==> config.mk <==
export PLATFORM = ihp-sg13g2
export DESIGN_NAME = shift_exec_pipe
export DESIGN_NICKNAME = d
export VERILOG_FILES = /design/src/rtl/shift_exec_pipe.sv
export SDC_FILE = /design/constraint.sdc
export NUM_CORES = 1
export LEC_CHECK = 0
export BUFFER_PORTS_ARGS = -buffer_cell sg13g2_buf_4
export CORE_ASPECT_RATIO = 0.8
export CORE_MARGIN = 20
export CORE_UTILIZATION = 58
export CTS_BUF_LIST = sg13g2_buf_2 sg13g2_buf_4 sg13g2_buf_8
export DETAILED_ROUTE_END_ITERATION = 8
export GPL_ROUTABILITY_DRIVEN = 0
export HOLD_SLACK_MARGIN = 0.02
export PLACE_DENSITY = 0.79
export SETUP_SLACK_MARGIN = 0.1
export SLEW_MARGIN = 10
export SYNTH_ARGS = -nofsm -noshare
export SYNTH_HDL_FRONTEND = slang
export SYNTH_SLANG_ARGS = --single-unit
==> constraint.sdc <==
create_clock -name i_clk -period 1.5 [get_ports i_clk]
set_input_delay 0.15 -clock i_clk [delete_from_list [all_inputs] [get_ports i_clk]]
set_output_delay 0.15 -clock i_clk [all_outputs]
set_load 0.005 [all_outputs]
==> src/rtl/shift_exec_pipe.sv <==
// shift_exec_pipe: two-stage RV32I SLL/SRL/SRA unit with a valid/ready handshake on each side.
// SLL bit-reverses its operand so one right-shift network serves all three ops.
module shift_exec_pipe #(
    parameter int XLEN = 32,
    parameter int TAGW = 5
) (
    input  logic            i_clk,
    input  logic            i_rst_n,
    input  logic            i_flush,
    input  logic            i_valid,
    output logic            o_ready,
    input  logic [1:0]      i_op,
    input  logic [XLEN-1:0] i_a,
    input  logic [4:0]      i_shamt,
    input  logic [TAGW-1:0] i_rd,
    output logic            o_valid,
    input  logic            i_ready,
    output logic [XLEN-1:0] o_result,
    output logic [TAGW-1:0] o_rd,
    output logic            o_illegal
);
    logic            s1_valid_q, s1_valid_d;
    logic [XLEN-1:0] s1_part_q, s1_part_d;
    logic [1:0]      s1_sh_q, s1_sh_d;
    logic            s1_fill_q, s1_fill_d;
    logic            s1_rev_q, s1_rev_d;
    logic [TAGW-1:0] s1_rd_q, s1_rd_d;
    logic            s1_ill_q, s1_ill_d;
    logic            out_valid_q, out_valid_d;
    logic [XLEN-1:0] out_res_q, out_res_d;
    logic [TAGW-1:0] out_rd_q, out_rd_d;
    logic            out_ill_q, out_ill_d;
    logic            stage2_adv, accept, ill, fill;
    logic [XLEN-1:0] a_rev, x, p1, p2, p4, y8, y16, y16_rev;

    assign stage2_adv = !out_valid_q || i_ready;
    assign o_ready    = !i_flush && (!s1_valid_q || stage2_adv);
    assign accept     = i_valid && o_ready;
    assign a_rev      = {<<{i_a}};
    assign y16_rev    = {<<{y16}};

    always_comb begin
        ill  = i_op == 2'b10;
        // Reserved ops feed zero with zero fill so the result comes out as 0.
        fill = (i_op == 2'b11) && i_a[XLEN-1];
        x    = ill ? '0 : (i_op == 2'b00) ? a_rev : i_a;
        p1   = i_shamt[0] ? {fill, x[XLEN-1:1]} : x;
        p2   = i_shamt[1] ? {{2{fill}}, p1[XLEN-1:2]} : p1;
        p4   = i_shamt[2] ? {{4{fill}}, p2[XLEN-1:4]} : p2;
        y8   = s1_sh_q[0] ? {{8{s1_fill_q}}, s1_part_q[XLEN-1:8]} : s1_part_q;
        y16  = s1_sh_q[1] ? {{16{s1_fill_q}}, y8[XLEN-1:16]} : y8;
        s1_valid_d  = i_flush ? 1'b0 : accept ? 1'b1 : stage2_adv ? 1'b0 : s1_valid_q;
        s1_part_d   = accept ? p4 : s1_part_q;
        s1_sh_d     = accept ? i_shamt[4:3] : s1_sh_q;
        s1_fill_d   = accept ? fill : s1_fill_q;
        s1_rev_d    = accept ? (i_op == 2'b00) : s1_rev_q;
        s1_rd_d     = accept ? i_rd : s1_rd_q;
        s1_ill_d    = accept ? ill : s1_ill_q;
        out_valid_d = i_flush ? 1'b0 : stage2_adv ? s1_valid_q : out_valid_q;
        out_res_d   = (stage2_adv && s1_valid_q) ? (s1_rev_q ? y16_rev : y16) : out_res_q;
        out_rd_d    = (stage2_adv && s1_valid_q) ? s1_rd_q : out_rd_q;
        out_ill_d   = (stage2_adv && s1_valid_q) ? s1_ill_q : out_ill_q;
    end

    always_ff @(posedge i_clk or negedge i_rst_n) begin
        if (!i_rst_n) begin
            s1_valid_q  <= 1'b0;
            s1_part_q   <= '0;
            s1_sh_q     <= '0;
            s1_fill_q   <= 1'b0;
            s1_rev_q    <= 1'b0;
            s1_rd_q     <= '0;
            s1_ill_q    <= 1'b0;
            out_valid_q <= 1'b0;
            out_res_q   <= '0;
            out_rd_q    <= '0;
            out_ill_q   <= 1'b0;
        end else begin
            s1_valid_q  <= s1_valid_d;
            s1_part_q   <= s1_part_d;
            s1_sh_q     <= s1_sh_d;
            s1_fill_q   <= s1_fill_d;
            s1_rev_q    <= s1_rev_d;
            s1_rd_q     <= s1_rd_d;
            s1_ill_q    <= s1_ill_d;
            out_valid_q <= out_valid_d;
            out_res_q   <= out_res_d;
            out_rd_q    <= out_rd_d;
            out_ill_q   <= out_ill_d;
        end
    end

    assign o_valid   = out_valid_q;
    assign o_result  = out_res_q;
    assign o_rd      = out_rd_q;
    assign o_illegal = out_ill_q;
endmodule

# == After elaboration in Yosys (flattened, before gate mapping) ==
# Index checks and enable logic that the tools add are counted.
# word_totals
regBits,82
input_bits,49
output_inout_bits,40
word_cells,38
# classes
eq_ne,2
muxes,13
n_reduce_logical,12
# ops
operator,count
32-bit 2-to-1 mux,8
1-bit 2-to-1 mux,5
2-bit equality test (second input constant),2
1-bit logical AND,4
1-bit logical NOT,3
3-bit nonzero test,1
2-bit logical NOT,1
1-bit logical OR,2
2-bit nonzero test,1

# == Logic depth before layout (Yosys ltp) ==
# Gate-level depths: netlist of run 1.
# logic_depth
depth_word,7
depth_mapped,8
mapped_depth_nobuf,5

# == Least setup slack after synthesis of run 1 ==
# No wires, ideal clock.
# synth_timing
path_kind,input to register
start,input i_shamt[0]
end,register s1_part_q[13]
setup_time_ns,0.122
arrival_time_ns,0.924
required_ns,1.378
path_slack_ns,0.454
cell_stages,5
path_buffers,2
path_cell_list,buf_8 buf_4 mux4_1 mux4_1 mux2_1
# synth_between
elab_chain_len,3
# synth_lines
element,line,rtl
start: declaration,14,"input logic [4:0] i_shamt,"
32-bit 2-to-1 mux,47,"p1 = i_shamt[0] ? {fill, x[XLEN-1:1]} : x;"
32-bit 2-to-1 mux,48,"p2 = i_shamt[1] ? {{2{fill}}, p1[XLEN-1:2]} : p1;"
32-bit 2-to-1 mux,49,"p4 = i_shamt[2] ? {{4{fill}}, p2[XLEN-1:4]} : p2;"
end signal: assignment,80,s1_part_q <= s1_part_d;
end: declaration,23,"logic [XLEN-1:0] s1_part_q, s1_part_d;"
# No other way between the ends.
# A chain may end at the register's enable or synchronous reset.

# == Worst setup path in the final report of run 1 ==
# layout_timing
start,register s1_sh_q[0]
end,"register out_res_q[7], in the netlist o_result[7]"
# layout_between
elab_chain_len,3
# layout_lines
element,line,rtl
start: declaration,24,"logic [1:0] s1_sh_q, s1_sh_d;"
start signal: assignment,81,s1_sh_q <= s1_sh_d;
32-bit 2-to-1 mux,50,"y8 = s1_sh_q[0] ? {{8{s1_fill_q}}, s1_part_q[XLEN-1:8]} : s1_part_q;"
32-bit 2-to-1 mux,51,"y16 = s1_sh_q[1] ? {{16{s1_fill_q}}, y8[XLEN-1:16]} : y8;"
32-bit 2-to-1 mux,60,out_res_d = (stage2_adv && s1_valid_q) ? (s1_rev_q ? y16_rev : y16) : out_res_q;
end signal: assignment,87,out_res_q <= out_res_d;
end: declaration,30,"logic [XLEN-1:0] out_res_q, out_res_d;"
# No other way between the ends.

==> results of run 1 <==
state kept, by name, summed over array words and instances, names as in the netlist:
signal,cells
s1_rd_q,5
o_illegal,1
s1_valid_q,1
s1_sh_q,2
s1_fill_q,1
s1_ill_q,1
s1_part_q,32
s1_rev_q,1
o_rd,5
o_valid,1
o_result,32
cell usage after synthesis:
cell,number
buf_8,6
a221oi_1,17
a21o_1,17
dfrbpq_1,82
a22oi_1,30
buf_16,3
buf_1,19
o21ai_1,50
or4_1,1
mux2_1,61
nand3_1,1
nor2_2,2
inv_2,2
nand2b_1,3
inv_4,1
inv_1,8
nand2_1,42
and2_1,19
mux4_1,42
nor2_1,23
nor2b_1,25
a21oi_2,12
a21oi_1,44
buf_4,9
buf_2,19
nor3_1,1
logic make-up after synthesis:
| kind of cell | share of synthesized area |
|---|---|
| AOI/OAI and AO/OA | 0.177 |
| and+or+nand+nor | 0.0927 |
| muxes | 0.263 |
| buffers and inverters | 0.0766 |
| DFF | 0.391 |
report_power, final:
group          switching (mW)  total (mW)  internal [mW]
combinational           0.760        1.76          0.996
sequential              0.248        3.85           3.60
clock                   0.594        1.45          0.853
routing by layer:
metal / part of all wire / up-vias / global-route usage / wire length, um
Metal4: 0.045 / 8 / 0.00294 / 963
Metal2: 0.50 / 2214 / 0.229 / 10600
Metal3: 0.45 / 179 / 0.153 / 9660
Metal1: - / 2411 / - / -
Metal5: 0.0037 / - / 0 / 78
metrics by stage:
step | cells | cell area (um^2)
after global placement | 659 | 11600
after global routing | 690 | 12000
after detailed placement | 659 | 11600
final | 690 | 12000
after floorplan | 539 | 10300
after CTS | 690 | 12000
worst paths after layout:
check	endpoint	slack [ps]	cells past startpoint
worst max-delay path	o_result[7]	260	6
worst min register to register	s1_ill_q	280	2
min in group asynchronous	o_result[20]	250	2
worst max register to register	o_result[7]	260	6
worst min-delay path	o_valid	50	2
max in group asynchronous	s1_ill_q	960	3
final cells by class:
| class | instances | area, um^2 | share of cell area |
|---|---|---|---|
| Clock inverter | 14 | 76.2 | 0.00633 |
| Multi-Input combinational cell | 390 | 5480 | 0.455 |
| Sequential cell | 82 | 4020 | 0.334 |
| Inverter | 11 | 68.9 | 0.00573 |
| Timing Repair Buffer | 176 | 1990 | 0.165 |
| Clock buffer | 17 | 401 | 0.0333 |
==> results.json, run 1 <==
{
  "drtIter0Drc": 248,
  "synth_top_area_cell": "dfrbpq_1",
  "grt_overflow": 0,
  "layout.nets": 727,
  "fillers": 768,
  "tapCellCount": 0,
  "finalClockSkew_ps": 4.03,
  "mostFrequentLayoutCell": "buf_4",
  "min_path_type": "in -> reg",
  "whs_ps": 53.3,
  "cts_tree": "done",
  "wl_per_cell_um": 30.8,
  "ys_ff_latch": 82,
  "grt_pass1_wl_um": 33200,
  "die_width_um": 189,
  "cp_max_fo": 8,
  "critPathMaxStageDelay_ps": 280,
  "start_util": 0.611,
  "pwr_density_cell_mw_per_mm2": 586,
  "finalSetupViolCount": 0,
  "period_minus_slack_ps": 1240,
  "cts_root_buffer": "buf_8",
  "synth.area.top_cells": "dfrbpq_1 (39%), mux4_1 (16%), mux2_1 (11%)",
  "drv_fanout": 1,
  "worst-path-buf-inv": 1,
  "cts.sinks": 82,
  "boundaryPins": 89,
  "avgSynthCellArea_um2": 19.1,
  "fin_util": 0.715,
  "grt_max_degree": 17,
  "crit_family": "multiplexers",
  "die_height_um": 159,
  "setup_slack_ps": 265,
  "antenna_left": 0,
  "path_class": "reg -> reg",
  "synth.yosys.warnings": 1,
  "core_area_mm2": 0.0168,
  "drt-vias-per-instance": 6.97,
  "ir_drop_mv": 7.21,
  "ys_types": 26,
  "path_clk_slew_ps": 30,
  "cts-buffers-inserted": 17,
  "final_cell_mix": "buf_4 (91), dfrbpq_1 (82), buf_1 (72), mux2_1 (61), o21ai_1 (50)",
  "worst_setup_path_end_kind": "flip-flop",
  "area_delta_synth_final_pct": 17.0,
  "cts_resized": 0,
  "worstSkewPairLatency_ps": 230,
  "post-cts-setup-buffers": 0,
  "crit_chain": "buf_2 > mux2_1 > mux2_1 > and2_1 > a21oi_1 > o21ai_1",
  "post-place-ws_ps": 191,
  "drc": 0,
  "status": "complete, but fails checks",
  "netlist_area_mm2": 0.0103,
  "num_antenna_cells": 0,
  "grt_usage": 0.0940,
  "fin_crit_sh": 0.824,
  "crit_required_ps": 1600,
  "vias": 4812,
  "ctsHoldBuffers": 0,
  "crit_start": "s1_sh_q[0]",
  "grt_pass1_vias": 4936,
  "power_leakage_nw": 388,
  "synth_top_area_share": 0.391,
  "slew_violations": 0,
  "fp.dieArea_mm2": 0.0300,
  "cap_viol_max_count": 0,
  "ys_seq_area_frac": 0.391,
  "dr.pass1.iters": 4,
  "num_rows": 30,
  "relSlewSlack": 0.885,
  "hpwlAfterDp_um": 17500,
  "power.total_mw": 7.05,
  "tns_ps": 0,
  "syn_nets": 588,
  "routed_wl_um": 21300,
  "worst_pin_slew_ps": 288,
  "violations": "max-fanout violations",
  "cp.arrival_ps": 1340,
  "worstHoldStart": "i_flush",
  "antenna_found_initial": 0,
  "hold_viol": 0,
  "worst_path_most_repeated_cell": "mux2_1",
  "clockBufferDepth": 2,
  "max_freq_ghz": 0.809,
  "io_buffer_count": 88,
  "cp-start-kind": "flip-flop",
  "synth_cells": 539,
  "rsz0062_at_grt": "false",
  "cpMaxStageDelayCell": "dfrbpq_1",
  "drive_gt1_frac": 0.200,
  "htree_num_levels": 4,
  "r2r_start": "s1_sh_q[0]"
}
Power figures use the tool's default switching activity.
==> inputs of run 2 (changes only) <==
- ABC_AREA: not set -> 1
- clock period: 1.5 -> 1.16 ns (I/O delays scaled with it)
==> run 2 against run 1 <==
Against the previous run:
- the flow still finishes with violations (max-fanout violations)
- total power grew 25%
- sequential power grew 24%
- routed wire length grew 12%
- flip-flop and latch count is the same
- hold slack lost 16 ps
- setup slack lost 230 ps
- final cell count grew 35%
- register-to-register slack lost 230 ps
- non-clock buffer count grew 40
- critical path depth grew 1
- global-route usage grew 1.5 points
- first-iteration DRC count grew 77%
==> results.json, run 2 <==
{
  "yosysMostFrequentCell": "nand3_1",
  "crit_start": "s1_sh_q[0]",
  "ys.flop_type": "dfrbpq_1",
  "ys_seq_area_frac": 0.400,
  "fin_util": 0.751,
  "cts_tree": "done",
  "min_path_type": "in -> reg",
  "ys_ff_latch": 82,
  "worst_path_most_repeated_cell": "o21ai_1",
  "path_class": "reg -> reg",
  "drv_fanout": 1,
  "grt_pass1_vias": 5948,
  "rsz0062_at_grt": "true",
  "worstHoldStart": "i_flush",
  "netlist_area_mm2": 0.0100,
  "synth_cells": 744,
  "worst_setup_path_end_kind": "flip-flop",
  "routed_wl_um": 23800,
  "die_height_um": 158,
  "synth.yosys.warnings": 1,
  "synth.area.top_cells": "dfrbpq_1 (40%), nand3_1 (19%), nand2_1 (10%)",
  "setup_slack_ps": 34.2,
  "drtIter0Drc": 439,
  "start_util": 0.602,
  "dr.pass1.iters": 7,
  "whs_ps": 37.2,
  "antenna_found_initial": 0,
  "die_width_um": 187,
  "cp-start-kind": "flip-flop",
  "mostFrequentLayoutCell": "nand3_1",
  "worst-path-buf-inv": 2,
  "worst_pin_slew_ps": 238,
  "cpMaxStageDelayCell": "dfrbpq_2",
  "dr_wl_metal4_um": 1160,
  "cts.sinks": 82,
  "crit_family": "compound AO/OA/AOI/OAI gates",
  "finalClockSkew_ps": 2.28,
  "drt-metal2-wl_um": 12100,
  "cap_viol_max_count": 0,
  "num_antenna_cells": 0,
  "crit_required_ps": 1260,
  "cts-buffers-inserted": 17,
  "layout.nets": 970,
  "syn_nets": 793,
  "ys_types": 19,
  "fin_crit_sh": 0.971,
  "num_rows": 30,
  "wl_per_cell_um": 25.5,
  "post-place-ws_ps": 27.7,
  "pwr_density_cell_mw_per_mm2": 705,
  "metal3_length_um": 10500,
  "ir_drop_mv": 21.6,
  "vias": 5953,
  "grt_usage": 0.109,
  "power_leakage_nw": 348,
  "tns_ps": 0,
  "synth_top_area_share": 0.400,
  "cp.arrival_ps": 1220,
  "hold_viol": 0,
  "slew_violations": 0,
  "critPathMaxStageDelay_ps": 210,
  "grt_overflow": 0,
  "final_cell_mix": "nand3_1 (208), nand2_1 (143), buf_4 (93), buf_1 (81), dfrbpq_1 (80)",
  "avgSynthCellArea_um2": 13.5,
  "max_freq_ghz": 0.888,
  "fp.dieArea_mm2": 0.0295,
  "crit_chain": "buf_8 > nand2_2 > buf_1 > o21ai_1 > a22oi_1 > mux2_1 > o21ai_1",
  "tapCellCount": 0,
  "grt_pass1_wl_um": 37900,
  "r2r_start": "s1_sh_q[0]",
  "synth_top_area_cell": "dfrbpq_1",
  "cp_max_fo": 8,
  "path_clk_slew_ps": 30,
  "clockBufferDepth": 2,
  "hpwlAfterDp_um": 19300,
  "drc": 0,
  "io_buffer_count": 88,
  "finalSetupViolCount": 0,
  "ys_top_cells_by_count": "nand3_1 (208), nand2_1 (145), dfrbpq_1 (82), o21ai_1 (78), a21oi_1 (46)",
  "cts_root_buffer": "buf_8",
  "drt-vias-per-instance": 6.38,
  "core_area_mm2": 0.0167,
  "antenna_left": 0,
  "relSlewSlack": 0.905,
  "htree_num_levels": 4,
  "period_minus_slack_ps": 1130,
  "power.total_mw": 8.82,
  "drive_gt1_frac": 0.208,
  "status": "complete, but fails checks",
  "grt_max_degree": 17,
  "boundaryPins": 89,
  "area_delta_synth_final_pct": 24.7,
  "worstSkewPairLatency_ps": 230,
  "violations": "max-fanout violations"
}
==> run 2: cell types whose count changed in the layout (fill, tap and decap cells not counted), moves of 26 or more <==
cell     change
nand3_1    +207
inv_1       +28
a22oi_1     -26
nand2_2     +30
o21ai_1     +28
nand2_1    +101
mux4_1      -42
==> run 2: per-stage QoR <==
step / area (um^2) / cells
final: 12500 / 933
after global placement: 11800 / 890
after CTS: 12300 / 927
after detailed placement: 11800 / 890
after global routing: 12500 / 933
after floorplan: 10000 / 744
==> run 2: repair_timing <==
action,4_1_cts,5_1_grt
endpoints found under the setup margin,53,73
hold buffers,1,0
hold endpoints to repair,1,0
resized for setup,12,25
setup buffers,5,6
pin swaps,5,12
==> run 2: worst reg2reg max path: stages (launching register included) <==
cell,delay (ps)
dfrbpq_2,210
buf_8,90
nand2_2,120
buf_1,120
o21ai_1,80
a22oi_1,130
mux2_1,170
o21ai_1,90
==> run 2: final cells by class <==
class                           instances  area [um^2]
Clock inverter                         14         76.2
Inverter                               39          221
Sequential cell                        82         4020
Clock buffer                           17          401
Multi-Input combinational cell        565         5290
Fill cell                             775         4150
Timing Repair Buffer                  216         2500
==> run 2: power by group <==
group / switching [mW] / internal [mW]
Clock: 0.778 / 1.10
Combinational: 1.09 / 1.07
Sequential: 0.240 / 4.54
==> run 2: worst paths after layout <==
check	slack (ps)	to	cells after the start
worst min register to register	290	o_result[23]	2
worst min-delay path	40	s1_valid_q	2
worst max register to register	30	o_result[23]	7
max in group asynchronous	680	s1_part_q[29]	3
min in group asynchronous	110	s1_rd_q[1]	1
worst max-delay path	30	o_result[23]	7
==> run 2: kinds of logic after synthesis <==
kind of cell           after synthesis  share of synthesized area
AOI/OAI and AO/OA                  128                      0.116
buffers and inverters               97                     0.0767
DFF                                 82                      0.400
muxes                               38                     0.0687
and+or+nand+nor                    399                      0.338
==> run 2: layer usage <==
| layer | share of wire | vias up | track usage |
|---|---|---|---|
| Metal1 | - | 2986 | - |
| Metal3 | 0.44 | 263 | 0.173 |
| Metal2 | 0.51 | 2684 | 0.276 |
| Metal5 | 0.0053 | - | 0 |
| Metal4 | 0.049 | 20 | 0.000619 |
